===== src/rtl/bus_arb_pkg.sv =====
// Shared definitions for the two-master serial arbitration link:
// port FSM states and the serial symbol patterns the arbiter also decodes.
package bus_arb_pkg;

  typedef enum logic [3:0] {
    IDLE,
    REQ,
    ID,
    WAIT_GNT,
    ACK,
    NAK,
    WAIT_COM,
    XFER,
    END,
    WAIT_REL
  } port_state_t;

  localparam logic [2:0] SYM_REQ = 3'b111;
  localparam logic [2:0] SYM_ACK = 3'b101;
  localparam logic [2:0] SYM_NAK = 3'b110;
  localparam logic [1:0] SYM_END = 2'b01;

  function automatic int max_int(input int a, input int b);
    return (a > b) ? a : b;
  endfunction

endpackage


===== src/rtl/sym_shifter.sv =====
// Loadable parallel-to-serial symbol register, MSB first, with a registered
// line output and flags marking the final and next-to-final bits.
module sym_shifter #(
  parameter int W     = 3,
  parameter int LEN_W = $clog2(W + 1)
) (
  input  logic             clk,
  input  logic             rstn,
  input  logic             load,
  input  logic [W-1:0]     sym,
  input  logic [LEN_W-1:0] len,
  output logic             line,
  output logic             last_bit,
  output logic             penult
);

  logic [W-1:0]     data_reg;
  logic [LEN_W-1:0] cnt_reg;
  logic             line_reg;
  logic             last_reg;
  logic [W-1:0]     aligned;

  // Left-align the symbol so its first bit always sits at the MSB.
  assign aligned = sym << (LEN_W'(W) - len);

  always_ff @(posedge clk or negedge rstn) begin
    if (!rstn) begin
      data_reg <= '0;
      cnt_reg  <= '0;
      line_reg <= 1'b0;
      last_reg <= 1'b0;
    end else if (load) begin
      line_reg <= aligned[W-1];
      data_reg <= aligned << 1;
      cnt_reg  <= len - LEN_W'(1);
      last_reg <= (len == LEN_W'(1));
    end else if (cnt_reg != '0) begin
      line_reg <= data_reg[W-1];
      data_reg <= data_reg << 1;
      cnt_reg  <= cnt_reg - LEN_W'(1);
      last_reg <= (cnt_reg == LEN_W'(1));
    end else begin
      line_reg <= 1'b0;
      last_reg <= 1'b0;
    end
  end

  assign line     = line_reg;
  assign last_bit = last_reg;
  assign penult   = (cnt_reg == LEN_W'(1));

endmodule


===== src/rtl/master_arb_port.sv =====
// Master-side front end of the serial arbitration link: turns the core's
// parallel request into REQ/ID/ACK/NAK/END symbols and tracks bus ownership.
module master_arb_port
  import bus_arb_pkg::*;
#(
  parameter int ID_W        = 2,
  parameter int GNT_TIMEOUT = 64,
  parameter int COM_TIMEOUT = 16
) (
  input  logic            clk,
  input  logic            rstn,
  input  logic            req,
  input  logic [ID_W-1:0] slave_id,
  input  logic            abort,
  input  logic            done,
  output logic            arb_line,
  input  logic            arb_grant,
  input  logic            arb_com,
  output logic            owned,
  output logic            busy,
  output logic            gnt_timeout,
  output logic            com_timeout,
  output logic            nak_sent
);

  localparam int SYM_W = max_int(3, ID_W);
  localparam int LEN_W = $clog2(SYM_W + 1);
  localparam int CNT_W = $clog2(max_int(GNT_TIMEOUT, COM_TIMEOUT)) + 1;
  localparam logic [CNT_W-1:0] GNT_LAST = CNT_W'(GNT_TIMEOUT - 1);
  localparam logic [CNT_W-1:0] GNT_PRE  = CNT_W'(GNT_TIMEOUT - 2);
  localparam logic [CNT_W-1:0] COM_LAST = CNT_W'(COM_TIMEOUT - 1);
  localparam logic [CNT_W-1:0] COM_PRE  = CNT_W'(COM_TIMEOUT - 2);

  port_state_t      state_reg;
  logic [ID_W-1:0]  id_reg;
  logic             abort_reg;
  logic [CNT_W-1:0] cnt_reg;
  logic             owned_reg;
  logic             busy_reg;
  logic             gnt_timeout_reg;
  logic             com_timeout_reg;
  logic             nak_sent_reg;

  logic             sh_load;
  logic [SYM_W-1:0] sh_sym;
  logic [LEN_W-1:0] sh_len;
  logic             sh_line;
  logic             sh_last;
  logic             sh_penult;
  logic             abort_hit;

  assign abort_hit = abort_reg | abort;

  // END only sends the trailing '1'; the idle XFER line supplies the leading '0'.
  always_comb begin
    sh_load = 1'b0;
    sh_sym  = '0;
    sh_len  = '0;
    case (state_reg)
      IDLE: if (req && !abort) begin
        sh_load = 1'b1;
        sh_sym  = SYM_W'(SYM_REQ);
        sh_len  = LEN_W'(3);
      end
      REQ: if (sh_last) begin
        sh_load = 1'b1;
        sh_sym  = SYM_W'(id_reg);
        sh_len  = LEN_W'(ID_W);
      end
      WAIT_GNT: if (arb_grant) begin
        sh_load = 1'b1;
        sh_sym  = abort_hit ? SYM_W'(SYM_NAK) : SYM_W'(SYM_ACK);
        sh_len  = LEN_W'(3);
      end
      XFER: if (done) begin
        sh_load = 1'b1;
        sh_sym  = SYM_W'(SYM_END);
        sh_len  = LEN_W'(1);
      end
      default: ;
    endcase
  end

  sym_shifter #(
    .W     (SYM_W),
    .LEN_W (LEN_W)
  ) u_shifter (
    .clk      (clk),
    .rstn     (rstn),
    .load     (sh_load),
    .sym      (sh_sym),
    .len      (sh_len),
    .line     (sh_line),
    .last_bit (sh_last),
    .penult   (sh_penult)
  );

  always_ff @(posedge clk or negedge rstn) begin
    if (!rstn) begin
      state_reg       <= IDLE;
      id_reg          <= '0;
      abort_reg       <= 1'b0;
      cnt_reg         <= '0;
      owned_reg       <= 1'b0;
      busy_reg        <= 1'b0;
      gnt_timeout_reg <= 1'b0;
      com_timeout_reg <= 1'b0;
      nak_sent_reg    <= 1'b0;
    end else begin
      gnt_timeout_reg <= 1'b0;
      com_timeout_reg <= 1'b0;
      nak_sent_reg    <= 1'b0;
      case (state_reg)
        IDLE: begin
          abort_reg <= 1'b0;
          if (req && !abort) begin
            id_reg    <= slave_id;
            state_reg <= REQ;
            busy_reg  <= 1'b1;
          end
        end
        REQ: begin
          if (abort) abort_reg <= 1'b1;
          if (sh_last) state_reg <= ID;
        end
        ID: begin
          if (abort) abort_reg <= 1'b1;
          if (sh_last) begin
            state_reg <= WAIT_GNT;
            cnt_reg   <= '0;
          end
        end
        WAIT_GNT: begin
          if (arb_grant) begin
            state_reg <= abort_hit ? NAK : ACK;
          end else begin
            if (abort) abort_reg <= 1'b1;
            if (cnt_reg != GNT_LAST) cnt_reg <= cnt_reg + CNT_W'(1);
            if (cnt_reg == GNT_PRE) gnt_timeout_reg <= 1'b1;
          end
        end
        ACK: if (sh_last) begin
          state_reg <= WAIT_COM;
          cnt_reg   <= '0;
        end
        NAK: begin
          if (sh_penult) nak_sent_reg <= 1'b1;
          if (sh_last) state_reg <= WAIT_REL;
        end
        WAIT_COM: begin
          if (arb_com) begin
            state_reg <= XFER;
            owned_reg <= 1'b1;
          end else if (!arb_grant) begin
            state_reg <= IDLE;
            busy_reg  <= 1'b0;
          end else begin
            if (cnt_reg != COM_LAST) cnt_reg <= cnt_reg + CNT_W'(1);
            if (cnt_reg == COM_PRE) com_timeout_reg <= 1'b1;
          end
        end
        XFER: begin
          // A finished transfer still announces END even if the grant drops.
          if (done) begin
            state_reg <= END;
            owned_reg <= 1'b0;
          end else if (!arb_grant || !arb_com) begin
            state_reg <= WAIT_REL;
            owned_reg <= 1'b0;
          end
        end
        END: state_reg <= WAIT_REL;
        WAIT_REL: if (!arb_grant && !arb_com) begin
          state_reg <= IDLE;
          busy_reg  <= 1'b0;
        end
        default: begin
          state_reg <= IDLE;
          owned_reg <= 1'b0;
          busy_reg  <= 1'b0;
        end
      endcase
    end
  end

  assign arb_line    = sh_line;
  assign owned       = owned_reg;
  assign busy        = busy_reg;
  assign gnt_timeout = gnt_timeout_reg;
  assign com_timeout = com_timeout_reg;
  assign nak_sent    = nak_sent_reg;

endmodule


===== config.mk =====
export PLATFORM = ihp-sg13g2
export DESIGN_NAME = master_arb_port
export DESIGN_NICKNAME = d
export VERILOG_FILES = /design/src/rtl/bus_arb_pkg.sv /design/src/rtl/sym_shifter.sv /design/src/rtl/master_arb_port.sv
export SDC_FILE = /design/constraint.sdc
export NUM_CORES = 1
export LEC_CHECK = 0
export ABC_AREA = 1
export BUFFER_PORTS_ARGS = -buffer_cell sg13g2_buf_2
export CAP_MARGIN = 40
export CORE_MARGIN = 30
export CORE_UTILIZATION = 53
export DETAILED_ROUTE_END_ITERATION = 6
export PLACE_DENSITY_LB_ADDON = 0.2
export SYNTH_ARGS = -nofsm -noshare
export SYNTH_HDL_FRONTEND = slang
export SYNTH_SLANG_ARGS = --single-unit

===== constraint.sdc =====
create_clock -name clk -period 1.1 [get_ports clk]
set_clock_uncertainty 0.05 [all_clocks]
set_input_delay 0.165 -clock clk [delete_from_list [all_inputs] [get_ports clk]]
set_output_delay 0.165 -clock clk [all_outputs]
set_load 0.01 [all_outputs]

======== Word level (Yosys, flattened, before mapping) ========
Cells that the tools add are included.
W data, S select, Z words.
operators by class
  equality and inequality tests ........... 32
  reductions and logical operators ........ 21
  bitwise gates (word level) .............. 3
  add/subtract/negate cells ............... 4
  multiplexer cells ....................... 65
  shifts and indexed selects .............. 1
operators by type and width
  operator               count
  $mux W4                11
  $mux W7                6
  $pmux W4 S10           1
  $mux W1                29
  $pmux W7 S3            1
  $ne A2 B2 Y1 const B   10
  $eq A4 B3 Y1 const B   4
  $mux W2                7
  $mux W3                4
  $pmux W3 S4            1
  $ne A2 B1 Y1 const B   5
  $reduce_and A9 Y1      1
  $eq A4 B2 Y1 const B   2
  $eq A4 B4 Y1 const B   2
  $pmux W1 S4            2
  $pmux W2 S4            1
  $reduce_or A8 Y1       1
  $add A7 B1 Y7 const B  1
  $eq A7 B4 Y1 const B   1
  $eq A7 B6 Y1 const B   1
  $ne A7 B4 Y1 const B   1
  $ne A7 B6 Y1 const B   1
  $reduce_and A7 Y1      1
  $reduce_or A7 Y1       1
  19 further kinds       31
storage, ports and cells
  flip-flop bits (word level) ............. 26

======== Depth between registers and ports, before layout ========
  depth after elaboration ................. 7
  depth in mapped cells ................... 10

======== Modules after synthesis ========
Synthesis repeated with hierarchy kept, for this count alone.
second synthesis, totals
  cell total of the unflattened synthesis .. 234
  area total of the unflattened synthesis .. 3010.1 um^2
modules (own cells, without submodules)
  module           times used  cells each  sequential area each (um^2)  area an instance (um^2)
  master_arb_port  1           189         930.8                        2396.8
  sym_shifter      1           45          293.9                        613.3

======== Worst setup path before layout ========
Ideal clock, no wire load.
  path type ............................... reg2reg
  start ................................... register state_reg[1]
  end ..................................... register cnt_reg[5]
  data arrival time ....................... 0.887 ns
  path slack .............................. 0.043 ns
  clock period less this slack ............ 1.057 ns
  library setup time ...................... 0.120 ns
  path buffers ............................ 0
  stages on the path, launching flop included .. 8
  cell sequence ........................... dfrbpq_1 nor2_1 nand2_1 a21oi_2 nor3_2 nand2_2 nand2_1 nand2_1
between the ends
  word-level cells in the longest chain between the ends .. 4
  elaborated cells on any way between the ends .. 14
  classes of those cells .................. 10 x eq/ne; 1 x mux; 3 x reduce/logical
RTL lines
  element                                                              line                    RTL
  from (decl)                                                          master_arb_port.sv:34   port_state_t state_reg;
  from (signal assigned)                                               master_arb_port.sv:135  state_reg <= abort_hit ? NAK : ACK;
  $eq A4 B3 Y1 or $eq A4 B2 Y1 (tied branches)                         master_arb_port.sv:113  case (state_reg)
  $reduce_or A2 Y1 (no source line)                                    n/a
  $ne A2 B1 Y1 (no source line) or $reduce_bool A3 Y1 (tied branches)  n/a
  $reduce_and A7 Y1 (no source line)                                   n/a
  to (signal assigned)                                                 master_arb_port.sv:138  if (cnt_reg != GNT_LAST) cnt_reg <= cnt_reg + CNT_W'(1);
  to (signal assigned)                                                 master_arb_port.sv:158  if (cnt_reg != COM_LAST) cnt_reg <= cnt_reg + CNT_W'(1);
  to (decl)                                                            master_arb_port.sv:37   logic [CNT_W-1:0] cnt_reg;
Several ways; a longest one is shown, not always the timed one.
A chain may end at the register's enable or synchronous reset.

======== Worst setup path after layout ========
  start ................................... register state_reg[0]
  end ..................................... register state_reg[0]
between the ends
  word-level cells in the longest chain between the ends .. 3
  elaborated cells on any way between the ends .. 21
  classes of those cells .................. 18 x eq/ne; 1 x mux; 2 x reduce/logical
RTL lines
  element                                                      line
  $eq A4 B3 Y1, or another cell as far along                   master_arb_port.sv:113
  $ne A3 B3 Y1 (no source line), or another cell as far along  n/a
  $reduce_and A9 Y1 (no source line)                           n/a
Several ways; a longest one is shown, not always the timed one.

==> summary.txt <==
status: finished, violations left
failing checks: negative setup slack
core area: 0.00517 mm^2
Min-Delay Endpoint: id_reg[1]$_DFFE_PN0P_
Sw Share: 34.5%
GPL Wtd Cong: 0.519
Sink Count: 25
nets: 297
clock buffer depth: 2
Cell Chain, Critical Path: buf_1 > nor2_2 > nand2_2 > nor2_2 > nand2_1 > nand2_1 > nor2_2 > nand2_2 > nand2_1 > nand2_1
Slew HR: 90.9%
FP Rows: 19
Worst Setup End Kind: flop
Critical R2R Launch: state_reg[0]$_DFFE_PN0P_
worst-skew pair later-pin latency: 0.20 ns
Flop pwr share: 46.2%
drt wl/cell: 21.2 um
Worst Path Required: 1.13 ns
Port Buffers: 14
total grt overflow: 0
die area: 0.0175 mm^2
Storage cell area: 0.00124 mm^2
Crit-path slowest cell: dfrbpq_2
P_sw: 0.00133 W
cell area after synthesis: 0.00277 mm^2
Worst R2R Path Depth: 10
min-delay src: slave_id[1]
Remaining DRCs: 0
Final WS setup: -0.0358 ns
Pleak: 119 nW
Cells on Worst Hold Path: 2
most common cell in the netlist: nand2_1
Vias: 1647
multi-input logic area: 0.00151 mm^2
Diodes inserted: 0
PwrDens: 1080 mW/mm^2
vias in the first global route: 1651
RSZ-0062 raised after global routing: yes
Detailed Route WL: 6120 um
Reg2Reg Capture Point: state_reg[0]$_DFFE_PN0P_
arrival time worst endpoint: 1.17 ns
Startpoint Class: flop
CP bufs+invs: 1
largest net degree at the start of global routing: 9
Fill cells: 269
root buffer cell: buf_4
Slew @ Worst Pin: 0.228 ns
distinct cell type count after synthesis: 23
Num CTS Buffers: 5
Worst VDD drop: 8.92 mV
register area share after synthesis: 44.3%
Hold Violations, Final: 0
combinational share of power: 43.9%
R2R setup slack: -0.04 ns
Max Slew Vio Count: 0
leading post-synthesis cells by instance count: nand2_1 (57), dfrbpq_1 (25), nand3_1 (23), inv_1 (22), nor2_1 (19)
Syn Inst Count: 210
worst hold path class: input port to flop
syn_nets: 219
die width: 132 um
internal power: 0.00254 W
Global Route Usage Sum: 4.69%
drt first pass iters: 4
first-pass GRT wire length: 9570 um
Crit Path Max Fanout: 5
syn_area_per_cell: 13.2 um^2
Worst-path clk slew: 0.05 ns
Well Taps: 0
pre-CTS setup slack: -0.102 ns
fmax: 880 MHz
CP Class: flop to flop
max cap viols: 0
Final min period: 1.14 ns
Final Cycle Share: 103%
initial antenna violation count: 0
crit-path max cell delay: 0.21 ns
max-fanout violation count: 0
HPWL Detailed: 4590 um
area grow syn2layout: 29.4%
Area contributors post-synth: dfrbpq_1 (44%), nand2_1 (15%), nand3_1 (7.5%)
Initial DRC Count: 99
Routed Antenna Nets: 0
largest area contributor in the netlist: dfrbpq_1
proportion of netlist area held by the largest area contributor: 44.3%
Initial Util: 53.5%
CTS tree: done
Setup Viol. Count Final: 11
Die H: 132 um
CP most frequent cell: nand2_1
CP delay by family, top: simple AND/OR/NAND/NOR gates
DR vias/cell: 5.70
share of layout cells above drive strength 1: 29.8%
max reg flops: 7
post-layout util: 69.3%
H-Tree Depth: 2
Clk pwr share: 9.9%
Main synth FF type: dfrbpq_1
io pins: 15
#FFs+latches synth: 25
yosys warns: 1
[cells by family after synthesis]
| logic type | synth area share, % |
|---|---|
| flip-flops | 44.3 |
| multiplexers | 1.31 |
| AND/OR/NAND/NOR | 41.8 |
| buffers and inverters | 5.57 |
| AO/OA/AOI/OAI | 7.08 |
[power groups by stage]
| stage | clock network (W) | registers, W | logic (W) |
|---|---|---|---|
| floorplan | 0 | 0.00177 | 0.000893 |
| global placement | 0 | 0.00177 | 0.00137 |
| detailed placement | 0 | 0.00177 | 0.00143 |
| CTS | 0.000389 | 0.00177 | 0.00149 |
| global route | 0.000432 | 0.00181 | 0.00187 |
| finish | 0.000382 | 0.00179 | 0.00170 |
[how the worst max path moves through the flow]
stage / to / slack [ns] / startpoint / cells past startpoint
floorplan: cnt_reg[5]$_DFFE_PN0P_ / 0.04 / state_reg[1]$_DFFE_PN0P_ / 7
finish: state_reg[0]$_DFFE_PN0P_ / -0.04 / state_reg[0]$_DFFE_PN0P_ / 10
global placement: state_reg[0]$_DFFE_PN0P_ / -0.06 / state_reg[1]$_DFFE_PN0P_ / 8
detailed placement: state_reg[0]$_DFFE_PN0P_ / -0.10 / state_reg[1]$_DFFE_PN0P_ / 8
CTS: state_reg[0]$_DFFE_PN0P_ / -0.003 / state_reg[0]$_DFFE_PN0P_ / 8
global route: state_reg[0]$_DFFE_PN0P_ / -0.12 / state_reg[0]$_DFFE_PN0P_ / 10
[cell type report]
| class | count | area share (%) |
|---|---|---|
| multi-input cells | 159 | 42.2 |
| clock buffers | 5 | 2.03 |
| clock inverters | 3 | 0.456 |
| inverters | 25 | 4.20 |
| repair buffers | 72 | 16.5 |
| flip-flops and latches | 25 | 34.6 |
[stage by stage]
step                      hold slack (ns)   TNS, ns  total power, W  std cells  area (um^2)
after floorplan                     0.212         0         0.00267        210         2770
after global placement              0.239    -0.234         0.00314        266         3210
after detailed placement            0.243    -0.586         0.00321        266         3210
after CTS                           0.103  -0.00444         0.00365        278         3360
after global routing               0.0874     -1.15         0.00411        289         3580
final                               0.110    -0.172         0.00387        289         3580
[placed cells by master (no fill, tap or decap), drive strengths merged]
cell type	Yosys	final
buf	1	77
nand2	61	61
inv	25	28
dfrbpq	25	25
nor2	24	24
nand3	23	23
nor3	13	13
o21ai	9	9
a21oi	9	9
nand2b	5	5
nand4	3	3
nor2b	3	3
a22oi	2	2
nand3b	2	2
mux2	2	2
nor4	2	2
and3	1	1
[per-layer routing]
metal / vias to the layer above / global-route usage [%] / wire length (um)
Metal1: 865 / - / -
Metal2: 707 / 12.5 / 3380
Metal3: 75 / 6.86 / 2350
Metal4: 0 / 0.105 / 394
Metal5: - / 0 / 0
[timing repair]
item,in CTS,in global routing
pin swaps,4,15
hold buffers,0,0
gates resized for setup,10,37
setup buffers,4,11
endpoints found under the setup margin,15,20
Power figures use the tool's default switching activity.
